`config.mk`:
```
export PLATFORM = asap7
export DESIGN_NAME = alu_sequencer
export DESIGN_NICKNAME = d
export VERILOG_FILES = /design/src/rtl/alu_seq_pkg.sv /design/src/rtl/btn_debounce.sv /design/src/rtl/alu_sequencer.sv
export SDC_FILE = /design/constraint.sdc
export NUM_CORES = 1
export LEC_CHECK = 0
export BUFFER_PORTS_ARGS = -buffer_cell BUFx2_ASAP7_75t_R
export CAP_MARGIN = 10
export CORE_ASPECT_RATIO = 1.5
export CORE_MARGIN = 1.5
export CORE_UTILIZATION = 40
export CORNER = TC
export DETAILED_ROUTE_END_ITERATION = 12
export MAX_ROUTING_LAYER = M5
export PLACE_DENSITY = 0.69
export SETUP_SLACK_MARGIN = 40.0
export SYNTH_ARGS = -nofsm -noshare
export SYNTH_HDL_FRONTEND = slang
export SYNTH_HIERARCHICAL = 1
export SYNTH_MINIMUM_KEEP_SIZE = 0
export SYNTH_SLANG_ARGS = --single-unit
```
`constraint.sdc`:
```
# times in ps, capacitances in fF
create_clock -name clock -period 240 [get_ports clock]
set_input_delay 36 -clock clock [delete_from_list [all_inputs] [get_ports clock]]
set_output_delay 36 -clock clock [all_outputs]
set_load 2 [all_outputs]
```
`src/rtl/alu_seq_pkg.sv`:
```
// alu_seq_pkg: shared FSM state encoding and width defaults for the ALU sequencer
package alu_seq_pkg;
    localparam int DATA_W_DEF = 8;
    localparam int OP_W_DEF = 4;
    typedef enum logic [2:0] {
        WAIT_A    = 3'd0,
        WAIT_B    = 3'd1,
        EXEC      = 3'd2,
        WAIT_DONE = 3'd3,
        SHOW      = 3'd4,
        ERROR     = 3'd5
    } state_t;
endpackage

```
`src/rtl/btn_debounce.sv`:
```
// btn_debounce: synchronizes a bouncy button, accepts a level after DEBOUNCE_CYC equal samples and pulses on its rise
module btn_debounce #(
    parameter int DEBOUNCE_CYC = 1_000_000
) (
    input  logic clock,
    input  logic reset,
    input  logic btn_raw,
    output logic press
);
    localparam int CW = $clog2(DEBOUNCE_CYC + 1);
    logic s0, s1, lvl, hit;
    logic [CW-1:0] cnt;
    assign hit = (s1 != lvl) && (cnt == CW'(DEBOUNCE_CYC - 1));
    always_ff @(posedge clock) begin
        if (reset) begin
            s0    <= 1'b0;
            s1    <= 1'b0;
            lvl   <= 1'b0;
            cnt   <= '0;
            press <= 1'b0;
        end else begin
            s0    <= btn_raw;
            s1    <= s0;
            cnt   <= (s1 == lvl || hit) ? '0 : cnt + 1'b1;
            lvl   <= hit ? s1 : lvl;
            press <= hit & s1;
        end
    end
endmodule

```
`src/rtl/alu_sequencer.sv`:
```
// alu_sequencer: button-driven operand/opcode latching, ALU start/complete handshake with timeout, result hold
module alu_sequencer
    import alu_seq_pkg::*;
#(
    parameter int DATA_W       = DATA_W_DEF,
    parameter int OP_W         = OP_W_DEF,
    parameter int DEBOUNCE_CYC = 1_000_000,
    parameter int DONE_TIMEOUT = 255
) (
    input  logic              clock,
    input  logic              reset,
    input  logic              btn_raw,
    input  logic [DATA_W-1:0] sw_data,
    input  logic [OP_W-1:0]   sw_op,
    input  logic [DATA_W-1:0] alu_result,
    input  logic              alu_done,
    output logic              alu_start,
    output logic [DATA_W-1:0] alu_a,
    output logic [DATA_W-1:0] alu_b,
    output logic [OP_W-1:0]   alu_op,
    output logic [DATA_W-1:0] result,
    output logic              result_valid,
    output logic              busy,
    output logic              error,
    output logic [2:0]        state_code
);
    localparam int TW = $clog2(DONE_TIMEOUT + 1);
    state_t state, state_nx;
    logic press;
    logic [TW-1:0] tcnt;
    btn_debounce #(.DEBOUNCE_CYC(DEBOUNCE_CYC)) u_btn (
        .clock   (clock),
        .reset   (reset),
        .btn_raw (btn_raw),
        .press   (press)
    );
    always_comb begin
        state_nx = WAIT_A;
        case (state)
            WAIT_A:    state_nx = press ? WAIT_B : WAIT_A;
            WAIT_B:    state_nx = press ? EXEC : WAIT_B;
            EXEC:      state_nx = WAIT_DONE;
            WAIT_DONE: state_nx = alu_done ? SHOW : (tcnt == TW'(DONE_TIMEOUT)) ? ERROR : WAIT_DONE;
            SHOW:      state_nx = press ? WAIT_A : SHOW;
            ERROR:     state_nx = press ? WAIT_A : ERROR;
            default:   state_nx = WAIT_A;
        endcase
    end
    always_ff @(posedge clock) begin
        if (reset) begin
            state     <= WAIT_A;
            alu_start <= 1'b0;
            alu_a     <= '0;
            alu_b     <= '0;
            alu_op    <= '0;
            result    <= '0;
            tcnt      <= '0;
        end else begin
            state     <= state_nx;
            alu_start <= (state_nx == EXEC);
            tcnt      <= (state == WAIT_DONE) ? tcnt + 1'b1 : '0;
            if (state == WAIT_A && press)
                alu_a <= sw_data;
            if (state == WAIT_B && press) begin
                alu_b  <= sw_data;
                alu_op <= sw_op;
            end
            if (state == WAIT_DONE && alu_done)
                result <= alu_result;
        end
    end
    assign state_code   = state;
    assign busy         = (state == EXEC) || (state == WAIT_DONE);
    assign result_valid = (state == SHOW);
    assign error        = (state == ERROR);
endmodule

```
==> results of run 1 <==
## layer usage
| metal | share of wire | up-vias |
|---|---|---|
| M7 | 0 | - |
| M6 | 0 | 0 |
| M5 | 0.039 | 0 |
| M4 | 0.070 | 41 |
| M3 | 0.53 | 140 |
| M2 | 0.36 | 1728 |
| M1 | - | 1311 |
## through the flow
| stage | util | hold slack [ps] | area, um^2 | power, mW | TNS, ps |
|---|---|---|---|---|---|
| 5_1_grt | 0.580 | 0.669 | 58.2 | 0.678 | -128 |
| 4_1_cts | 0.558 | 0.452 | 56.0 | 0.664 | -35.8 |
| 6_report | 0.580 | 4.31 | 58.2 | 0.665 | -36.6 |
| 3_5_place_dp | 0.501 | 49.1 | 50.3 | 0.342 | -73.4 |
| 2_1_floorplan | - | 31.5 | 42.1 | 0.333 | -24.6 |
| 3_3_place_gp | 0.501 | 48.9 | 50.3 | 0.342 | -47.1 |
## sequential cells by signal, indices dropped and copies added, names as in the netlist
signal and flops:
state_code 3, u_btn/cnt 20, alu_op 4, u_btn/s1 1, alu_b 8, alu_start 1, result 8, u_btn/s0 1
alu_a 8, tcnt 8, u_btn/lvl 1, u_btn/press 1
## power breakdown
group          internal [mW]  total (mW)  switching [mW]
clock                  0.205       0.332           0.127
sequential             0.314       0.314        0.000315
combinational         0.0104      0.0183         0.00792
total                  0.529       0.665           0.136
## worst min-delay path by stage
stage	slack, ps	startpoint	end	cells past startpoint
global route	0.7	sw_data[4]	alu_a[4]	2
global placement	49	u_btn/s0	u_btn/s1	1
finish	4	sw_data[4]	alu_a[4]	2
CTS	0.5	alu_result[1]	result[1]	2
floorplan	31	reset	u_btn/s1	1
detailed placement	49	u_btn/s0	u_btn/s1	1
## area by class of cell
type	instances	area [um^2]	share of cell area
Tap cell	90	2.62	0.0451
Inverter	47	2.17	0.0373
Clock buffer	13	2.35	0.0403
Timing Repair Buffer	130	11.5	0.197
Sequential cell	64	18.7	0.320
Multi-Input combinational cell	186	20.7	0.355
Clock inverter	3	0.262	0.00451
## synth_stat cells, types with 2 or more instances
cell type	n
BUFx2	6
OR5x1	4
OR4x1	10
NOR2x1	9
AND4x1	4
BUFx6f	4
INVx1	44
OR3x1	15
AO31x2	4
XOR2x2	5
AND5x1	2
XNOR2x2	2
OAI21x1	8
OR2x2	18
AND2x2	11
OA211x2	31
BUFx3	4
DFFHQNx1	64
BUFx4f	2
AND3x1	19
AO21x1	4
NAND2x1	28
## layout by cell type, fill, tap and decap left out, types with 3 or more instances in the layout
| cell | Yosys | layout |
|---|---|---|
| DFFHQNx1 | 64 | 64 |
| BUFx2 | 6 | 60 |
| BUFx3 | 4 | 53 |
| INVx1 | 44 | 42 |
| OA211x2 | 31 | 31 |
| NAND2x1 | 28 | 19 |
| AND3x1 | 19 | 18 |
| OR2x2 | 18 | 18 |
| BUFx6f | 4 | 17 |
| OR3x1 | 15 | 14 |
| OR4x1 | 10 | 10 |
| NAND2x2 | 0 | 9 |
| BUFx4 | 0 | 9 |
| OAI21x1 | 8 | 8 |
| AND2x2 | 11 | 7 |
| NOR2x1 | 9 | 7 |
| XOR2x2 | 5 | 5 |
| AND2x4 | 0 | 4 |
| AO21x1 | 4 | 4 |
| AO31x2 | 4 | 4 |
| INVx3 | 1 | 3 |
| INVx2 | 1 | 3 |
| AND4x1 | 4 | 3 |
| BUFx24 | 0 | 3 |
| OR5x1 | 4 | 3 |
## kinds of logic after synthesis
family / synth area share
XOR/XNOR: 0.0271
flip-flops: 0.451
buffers and inverters: 0.0905
AO/OA/AOI/OAI: 0.156
AND/OR/NAND/NOR: 0.276
## repair_timing
item	in CTS	in global routing
hold endpoints to repair	1	11
setup endpoints to repair	66	71
hold buffers	1	11
resized for setup	34	20
setup buffers	14	7
pin swaps	33	14
cloned	5	1
==> impl_metrics.ini, run 1 <==
[routing]
vias = 3220
routedWlPerCell_um = 1.68
m2_length_um = 319
routed_wl_um = 897
drtIter0Drc = 66
dr_wl_m3_um = 479
firstDrtPassIters = 3
dr_wl_m4_um = 63
viasPerCell = 6.04
drtAntennaViolNets = 0
route.detailed.drc = 0

[layout]
nets = 462
n_antenna_cell = 0
instances_no_fill = 533
fill_cells = 513
drive_gt1_frac = 0.555
synthToLayoutAreaGrowth_pct = 40.6

[setup_path]
r2r_end = u_btn/cnt[11]
reg2regPathDepth = 4
worst-path-buf-inv = 0
startpoint_type = flip-flop
crit_path_end_kind = flip-flop
critPathLaunch = u_btn/cnt[4]
cp-endpoint = u_btn/cnt[11]
cp_cell_sequence = OR5x2, OR4x1, XOR2x2, AND2x2
cp.arrival_ps = 299
crit_type = flip-flop to flip-flop
required_ps = 292
cpPeakStageDelay_ps = 73
crit_path_top_delay_cell = OR5x2
crit_family = simple AND/OR/NAND/NOR gates
worst-path-stages = 4
cp_max_fo = 8
r2r-start = u_btn/cnt[4]
reg2reg_setup_slack_ps = -7

[floorplan]
dieArea_um2 = 175
core_area_um2 = 100
die_x_um = 11.3
start_util = 0.413
pin_count = 59
std_cell_rows = 45
fp.dieH_um = 15.5

[sta]
finalCritPeriodShare = 1.03
maxSlewViolCount = 0
hold_viol_final = 0
finalWorstSetupSlack_ps = -6.76
rsz0062_at_grt = yes
fin_skew_ps = 4.15
maxSlewHeadroom = 0.807
worst_slew_pin_slew_ps = 61.7
fin_crit_ps = 247
setup_viol = 14
fmax_mhz = 4050

[clocking]
numCtsBuffers = 9
root_buffer = BUFx4
clk_latency_ps = 63
cts_tree = built
cts_sinks = 64
clk_pin_slew_ps = 23
cts_buffer_depth = 2
htreeDepth = 3

[logic_synthesis]
ys_seq_area_frac = 0.451
async_flop_share = 0
yosysWarnings = 33
synthDominantCellAreaShare = 0.451
yosysUniqueCellTypes = 33
synth_top_flop_cell = DFFHQNx1
syn_area_per_cell_um2 = 0.134
synth_area_um2 = 41.4
synthesis.nets = 333
ys_seq_elements = 64
synthTopCellsByArea = DFFHQNx1, OA211x2, NAND2x1, INVx1, AND3x1
synth_area_leader_cell = DFFHQNx1
syn_inst = 309

[grt]
grt_pass1_vias = 3046
grtUsagem4 = 0.0216
top_usage_layer = M3
use_m2 = 0.113
use_m3 = 0.137
grt_util_all_layers = 0.0798
grt_pass1_wl_mm = 1.38
globalRouteOverflowTotal = 0
grt_max_degree = 31

[placement]
dp.cells = 478
place_hpwl_um = 625
pre_cts_ws_ps = -10.0
place_congestion = 0.537
port_buffers = 58

[run_status]
violations = negative setup slack
outcome = complete, but fails checks

[power_and_ir_drop]
leakagePower_nw = 66.7
power_density_mw_per_mm2 = 11400
vdd_drop_max_mv = 4.19

[worst_hold_path]
hold_path_class = input port to flip-flop

[run]
cap_violations = 0
Power figures use the tool's default switching activity.
==> run 2: changes to the inputs <==
--- a/config.mk
+++ b/config.mk
@@ -5,6 +5,7 @@
 export SDC_FILE = /design/constraint.sdc
 export NUM_CORES = 1
 export LEC_CHECK = 0
+export ABC_AREA = 1
 export BUFFER_PORTS_ARGS = -buffer_cell BUFx2_ASAP7_75t_R
 export CAP_MARGIN = 10
 export CORE_ASPECT_RATIO = 1.5
@@ -13,7 +14,7 @@
 export CORNER = TC
 export DETAILED_ROUTE_END_ITERATION = 12
 export MAX_ROUTING_LAYER = M5
-export PLACE_DENSITY = 0.69
+export PLACE_DENSITY = 0.68
 export SETUP_SLACK_MARGIN = 40.0
 export SYNTH_ARGS = -nofsm -noshare
 export SYNTH_HDL_FRONTEND = slang
==> constraint.sdc (replaced) <==
# times in ps, capacitances in fF
create_clock -name clock -period 240 [get_ports clock]
set_input_delay 36 -clock clock [delete_from_list [all_inputs] [get_ports clock]]
set_output_delay 36 -clock clock [all_outputs]
set_load 0.5 [all_outputs]
==> impl_metrics.ini, run 2 <==
[grt]
globalRouteOverflowTotal = 0
grt_max_degree = 22
grt_pass1_vias = 3498
grt_util_all_layers = 0.0769
grt_pass1_wl_mm = 1.59

[setup_path]
cp.arrival_ps = 202
cpPeakStageDelay_ps = 74
r2r-start = state_code[0]
cp_cell_sequence = BUFx6f, AND3x1, BUFx3
critPathLaunch = state_code[0]
crit_type = flip-flop to output port
cp_max_fo = 3
crit_path_top_delay_cell = DFFHQNx2
startpoint_type = flip-flop
crit_path_end_kind = output port
required_ps = 204

[worst_hold_path]
hold_path_class = input port to flip-flop
hp-start = alu_result[5]

[clocking]
numCtsBuffers = 9
cts_buffer_depth = 2
clk_latency_ps = 63
root_buffer = BUFx4
cts_sinks = 64
clk_pin_slew_ps = 24
htreeDepth = 3
cts_tree = built

[sta]
setup_viol = 0
fin_skew_ps = 3.98
maxSlewViolCount = 0
worst_slew_pin_slew_ps = 88.0
maxSlewHeadroom = 0.725
finalWorstSetupSlack_ps = 1.90
fin_crit_ps = 238
rsz0062_at_grt = yes
fmax_mhz = 4200
finalCritPeriodShare = 0.992
hold_viol_final = 0

[placement]
place_area_um2 = 58.5
port_buffers = 58
place_hpwl_um = 678
pre_cts_ws_ps = 7.49
place_congestion = 0.515

[logic_synthesis]
yosysWarnings = 33
syn_inst = 396
synth.most_common_cell = INVx1
synth_area_um2 = 51.3
ys_seq_area_frac = 0.364
syn_area_per_cell_um2 = 0.129
async_flop_share = 0
yosysUniqueCellTypes = 32
synthDominantCellAreaShare = 0.364
synth_top_flop_cell = DFFHQNx1
synthesis.nets = 420
ys_seq_elements = 64
synth_area_leader_cell = DFFHQNx1
synthTopCellsByArea = DFFHQNx1, AOI21x1, NOR2x1, INVx1, NOR2x2
synthTopCellsByCount = INVx1, DFFHQNx1, NOR2x1

[floorplan]
die_x_um = 12.2
dieArea_um2 = 207
start_util = 0.414
core_area_um2 = 124
std_cell_rows = 50
fp.dieH_um = 16.9
pin_count = 59

[layout]
fill_cells = 604
final_cell_mix = BUFx2, INVx1, BUFx3
layout_commonest_cell = BUFx2
regMostFlops = u_btn/cnt
n_antenna_cell = 0
nets = 573
utilization = 0.571
drive_gt1_frac = 0.518
synthToLayoutAreaGrowth_pct = 38.0
largest_reg_flops = 20
design_area_um2 = 70.8

[power_and_ir_drop]
vdd_drop_max_mv = 3.90
leakagePower_nw = 78.6
power_density_mw_per_mm2 = 9510

[routing]
routed_wl_um = 993
routedWlPerCell_um = 1.52
vias = 3536
viasPerCell = 5.41
drtIter0Drc = 38
drtAntennaViolNets = 0
route.detailed.drc = 0
firstDrtPassIters = 3

[run]
cap_violations = 0

[run_status]
outcome = finished clean
run 2: cells by family (layout without fill, tap and decap cells):
logic type / after synthesis / in the layout / synth area share
xor gates and xnor gates: 13 / 13 / 0.0407
DFF: 64 / 64 / 0.364
and+or+nand+nor: 149 / 151 / 0.315
AOI/OAI and AO/OA: 77 / 77 / 0.170
buffers and inverters: 93 / 249 / 0.110
run 2: repair_timing:
action	4_1_cts	5_1_grt
gates cloned	5	0
hold buffers	13	0
pin swaps	29	45
setup buffers	47	12
endpoints found under the setup margin	59	64
resized for setup	46	22
hold endpoints to repair	21	0
run 2: final cells by class:
cell class              count  area, um^2  share of cell area
multi-input cells         241        28.6               0.404
flip-flops and latches     64        18.7               0.265
repair buffers            155        14.2               0.201
inverters                  78        3.73              0.0527
well taps                 100        2.92              0.0412
clock buffers              13        2.30              0.0326
clock inverters             3       0.277             0.00391
run 2: per-layer routing:
| metal | routed length, um | up-vias | share of wire | track usage |
|---|---|---|---|---|
| M7 | 0 | - | 0 | - |
| M4 | 46 | 27 | 0.046 | 0.0139 |
| M5 | 32 | 0 | 0.032 | 0.0214 |
| M3 | 545 | 110 | 0.55 | 0.134 |
| M2 | 368 | 1883 | 0.37 | 0.114 |
| M6 | 0 | 0 | 0 | - |
| M1 | - | 1516 | - | - |
run 2: worst paths after layout:
check	to	slack, ps	cells after the start
hold / removal	result[5]	5	4
hold reg to reg	u_btn/s1	47	1
setup reg to reg	result[4]	9	7
setup / recovery	result_valid	2	3
run 2: stage by stage:
stage	hold slack, ps	setup TNS (ps)	instances	total power, mW
6_report	4.77	0	654	0.673
5_1_grt	0.107	-6.35	654	0.687
4_1_cts	3.64	0	642	0.676
3_5_place_dp	50.3	0	561	0.351
3_3_place_gp	49.8	0	561	0.351
2_1_floorplan	31.5	0	396	0.343
run 2: power by group:
part | total [mW] | switching, mW | internal (mW)
logic | 0.0284 | 0.0154 | 0.0129
registers | 0.314 | 0.000433 | 0.314
clock network | 0.331 | 0.128 | 0.202
run 2: critical path, delay by kind of cell, from the launching register on:
| family | cells | cell delay, ps |
|---|---|---|
| and+or+nand+nor | 1 | 24 |
| DFF | 1 | 74 |
| buffers and inverters | 2 | 41 |
==> run 3: changes to the inputs <==
--- a/config.mk
+++ b/config.mk
@@ -5,16 +5,15 @@
 export SDC_FILE = /design/constraint.sdc
 export NUM_CORES = 1
 export LEC_CHECK = 0
-export ABC_AREA = 1
 export BUFFER_PORTS_ARGS = -buffer_cell BUFx2_ASAP7_75t_R
 export CAP_MARGIN = 10
 export CORE_ASPECT_RATIO = 1.5
 export CORE_MARGIN = 1.5
-export CORE_UTILIZATION = 40
+export CORE_UTILIZATION = 49
 export CORNER = TC
 export DETAILED_ROUTE_END_ITERATION = 12
 export MAX_ROUTING_LAYER = M5
-export PLACE_DENSITY = 0.68
+export PLACE_DENSITY = 0.81
 export SETUP_SLACK_MARGIN = 40.0
 export SYNTH_ARGS = -nofsm -noshare
 export SYNTH_HDL_FRONTEND = slang
==> impl_metrics.ini, run 3 (same netlist as run 1, synthesis figures left out) <==
[routing]
drtAntennaViolNets = 0
viasPerCell = 6.27
drtIter0Drc = 61
firstDrtPassIters = 4
vias = 3258
route.detailed.drc = 0
routedWlPerCell_um = 1.78
routed_wl_um = 923

[layout]
drive_gt1_frac = 0.543
instances_no_fill = 520
largest_reg_flops = 20
regMostFlops = u_btn/cnt
final_cell_mix = DFFHQNx1, BUFx2, BUFx3
utilization = 0.697
n_antenna_cell = 0
synthToLayoutAreaGrowth_pct = 38.7
nets = 457

[power_and_ir_drop]
swShare = 0.198
power_density_mw_per_mm2 = 11700
p_total_uw = 672
p_switching_uw = 133
combPwrFrac = 0.028
p_int_uw = 539
vdd_drop_max_mv = 6.18
p_seq_frac = 0.468
leakagePower_nw = 65.2
clkPwrFrac = 0.504

[sta]
maxSlewViolCount = 0
setup_viol = 15
hold_viol_final = 0
rsz0062_at_grt = yes
worst_slew_pin_slew_ps = 64.4
fin_crit_ps = 248
timing.setup.tns_ps = -55.3
finalCritPeriodShare = 1.03
maxSlewHeadroom = 0.799
finalWorstSetupSlack_ps = -7.60
fmax_mhz = 4040
timing.hold.ws_ps = 5.04
fin_skew_ps = 3.88

[floorplan]
std_cell_rows = 41
start_util = 0.502
dieArea_um2 = 150
fp.dieH_um = 14.3
die_x_um = 10.5
pin_count = 59
core_area_um2 = 82.5

[setup_path]
cp_cell_sequence = OR5x2, OR4x1, XOR2x2, AND2x2
cpPeakStageDelay_ps = 72
cp_max_fo = 8
required_ps = 291
startpoint_type = flip-flop
crit_path_end_kind = flip-flop
worst-path-buf-inv = 0
cp.arrival_ps = 299
crit_family = simple AND/OR/NAND/NOR gates
crit_path_top_delay_cell = OR5x2
crit_type = flip-flop to flip-flop

[clocking]
numCtsBuffers = 9
cts_buffer_depth = 2
root_buffer = BUFx4
cts_sinks = 64
htreeDepth = 3
clk_pin_slew_ps = 23
clk_latency_ps = 63
cts_tree = built

[worst_hold_path]
hold_path_class = input port to flip-flop

[placement]
dp.cells = 471
place_congestion = 0.581
place_hpwl_um = 643
port_buffers = 58

[grt]
grt_max_degree = 25
grt_pass1_wl_mm = 1.44
grt_util_all_layers = 0.0967
globalRouteOverflowTotal = 0
grt_pass1_vias = 3113

[run_status]
violations = negative setup slack
outcome = complete, but fails checks

[run]
cap_violations = 0
## run 3: cell types whose count changed in the layout (fill, tap and decap cells not counted), moves of 11 or more
cell,before,now
NOR2x1,34,7
AND3x1,7,18
AOI21x1,32,0
OR2x2,0,18
NOR2x2,27,2
BUFx3,64,46
OAI21x1,21,8
NAND3x1,12,1
OA21x2,21,1
OA211x2,0,31
INVx1,66,43
## run 3: layout make-up
class	instances	area, um^2
fill	368	25.0
multi-input combinational	186	20.6
sequential	64	18.7
timing repair buffer	125	10.9
clock buffer	13	2.43
tap	82	2.39
inverter	47	2.16
clock inverter	3	0.248
## run 3: metrics by stage
step,worst slack (ps),area [um^2]
global placement,-7.55,50.3
floorplan,-9.13,42.1
CTS,-7.82,55.6
detailed placement,-10.2,50.3
global route,-10.7,57.5
finish,-7.60,57.5
## run 3: final timing paths
path	start	endpoint	slack [ps]	cells past startpoint
hold / removal	sw_data[1]	alu_a[1]	5	2
hold reg to reg	u_btn/s0	u_btn/s1	50	1
setup / recovery	u_btn/cnt[2]	u_btn/cnt[11]	-8	4
setup reg to reg	u_btn/cnt[2]	u_btn/cnt[11]	-8	4
## run 3: what timing repair did
action	4_1_cts	5_1_grt
hold buffers	2	10
gates cloned	5	0
pin swaps	26	18
setup buffers	11	5
endpoints found under the hold margin	3	10
setup endpoints to repair	63	68
resized for setup	28	14
## run 3: power groups by stage
stage	Sequential (mW)	Clock, mW	Combinational (mW)
floorplan	0.328	0	0.00500
global placement	0.328	0	0.0144
detailed placement	0.328	0	0.0146
CTS	0.314	0.341	0.0156
global route	0.314	0.351	0.0198
finish	0.314	0.339	0.0191
## run 3: layer usage
layer,routed length (um),vias to the layer above,global-route usage,part of all wire
M6,0,0,-,0
M3,516,155,0.166,0.56
M1,-,1301,-,-
M4,55,33,0.0199,0.060
M7,0,-,-,0
M5,36,0,0.0373,0.039
M2,315,1769,0.135,0.34
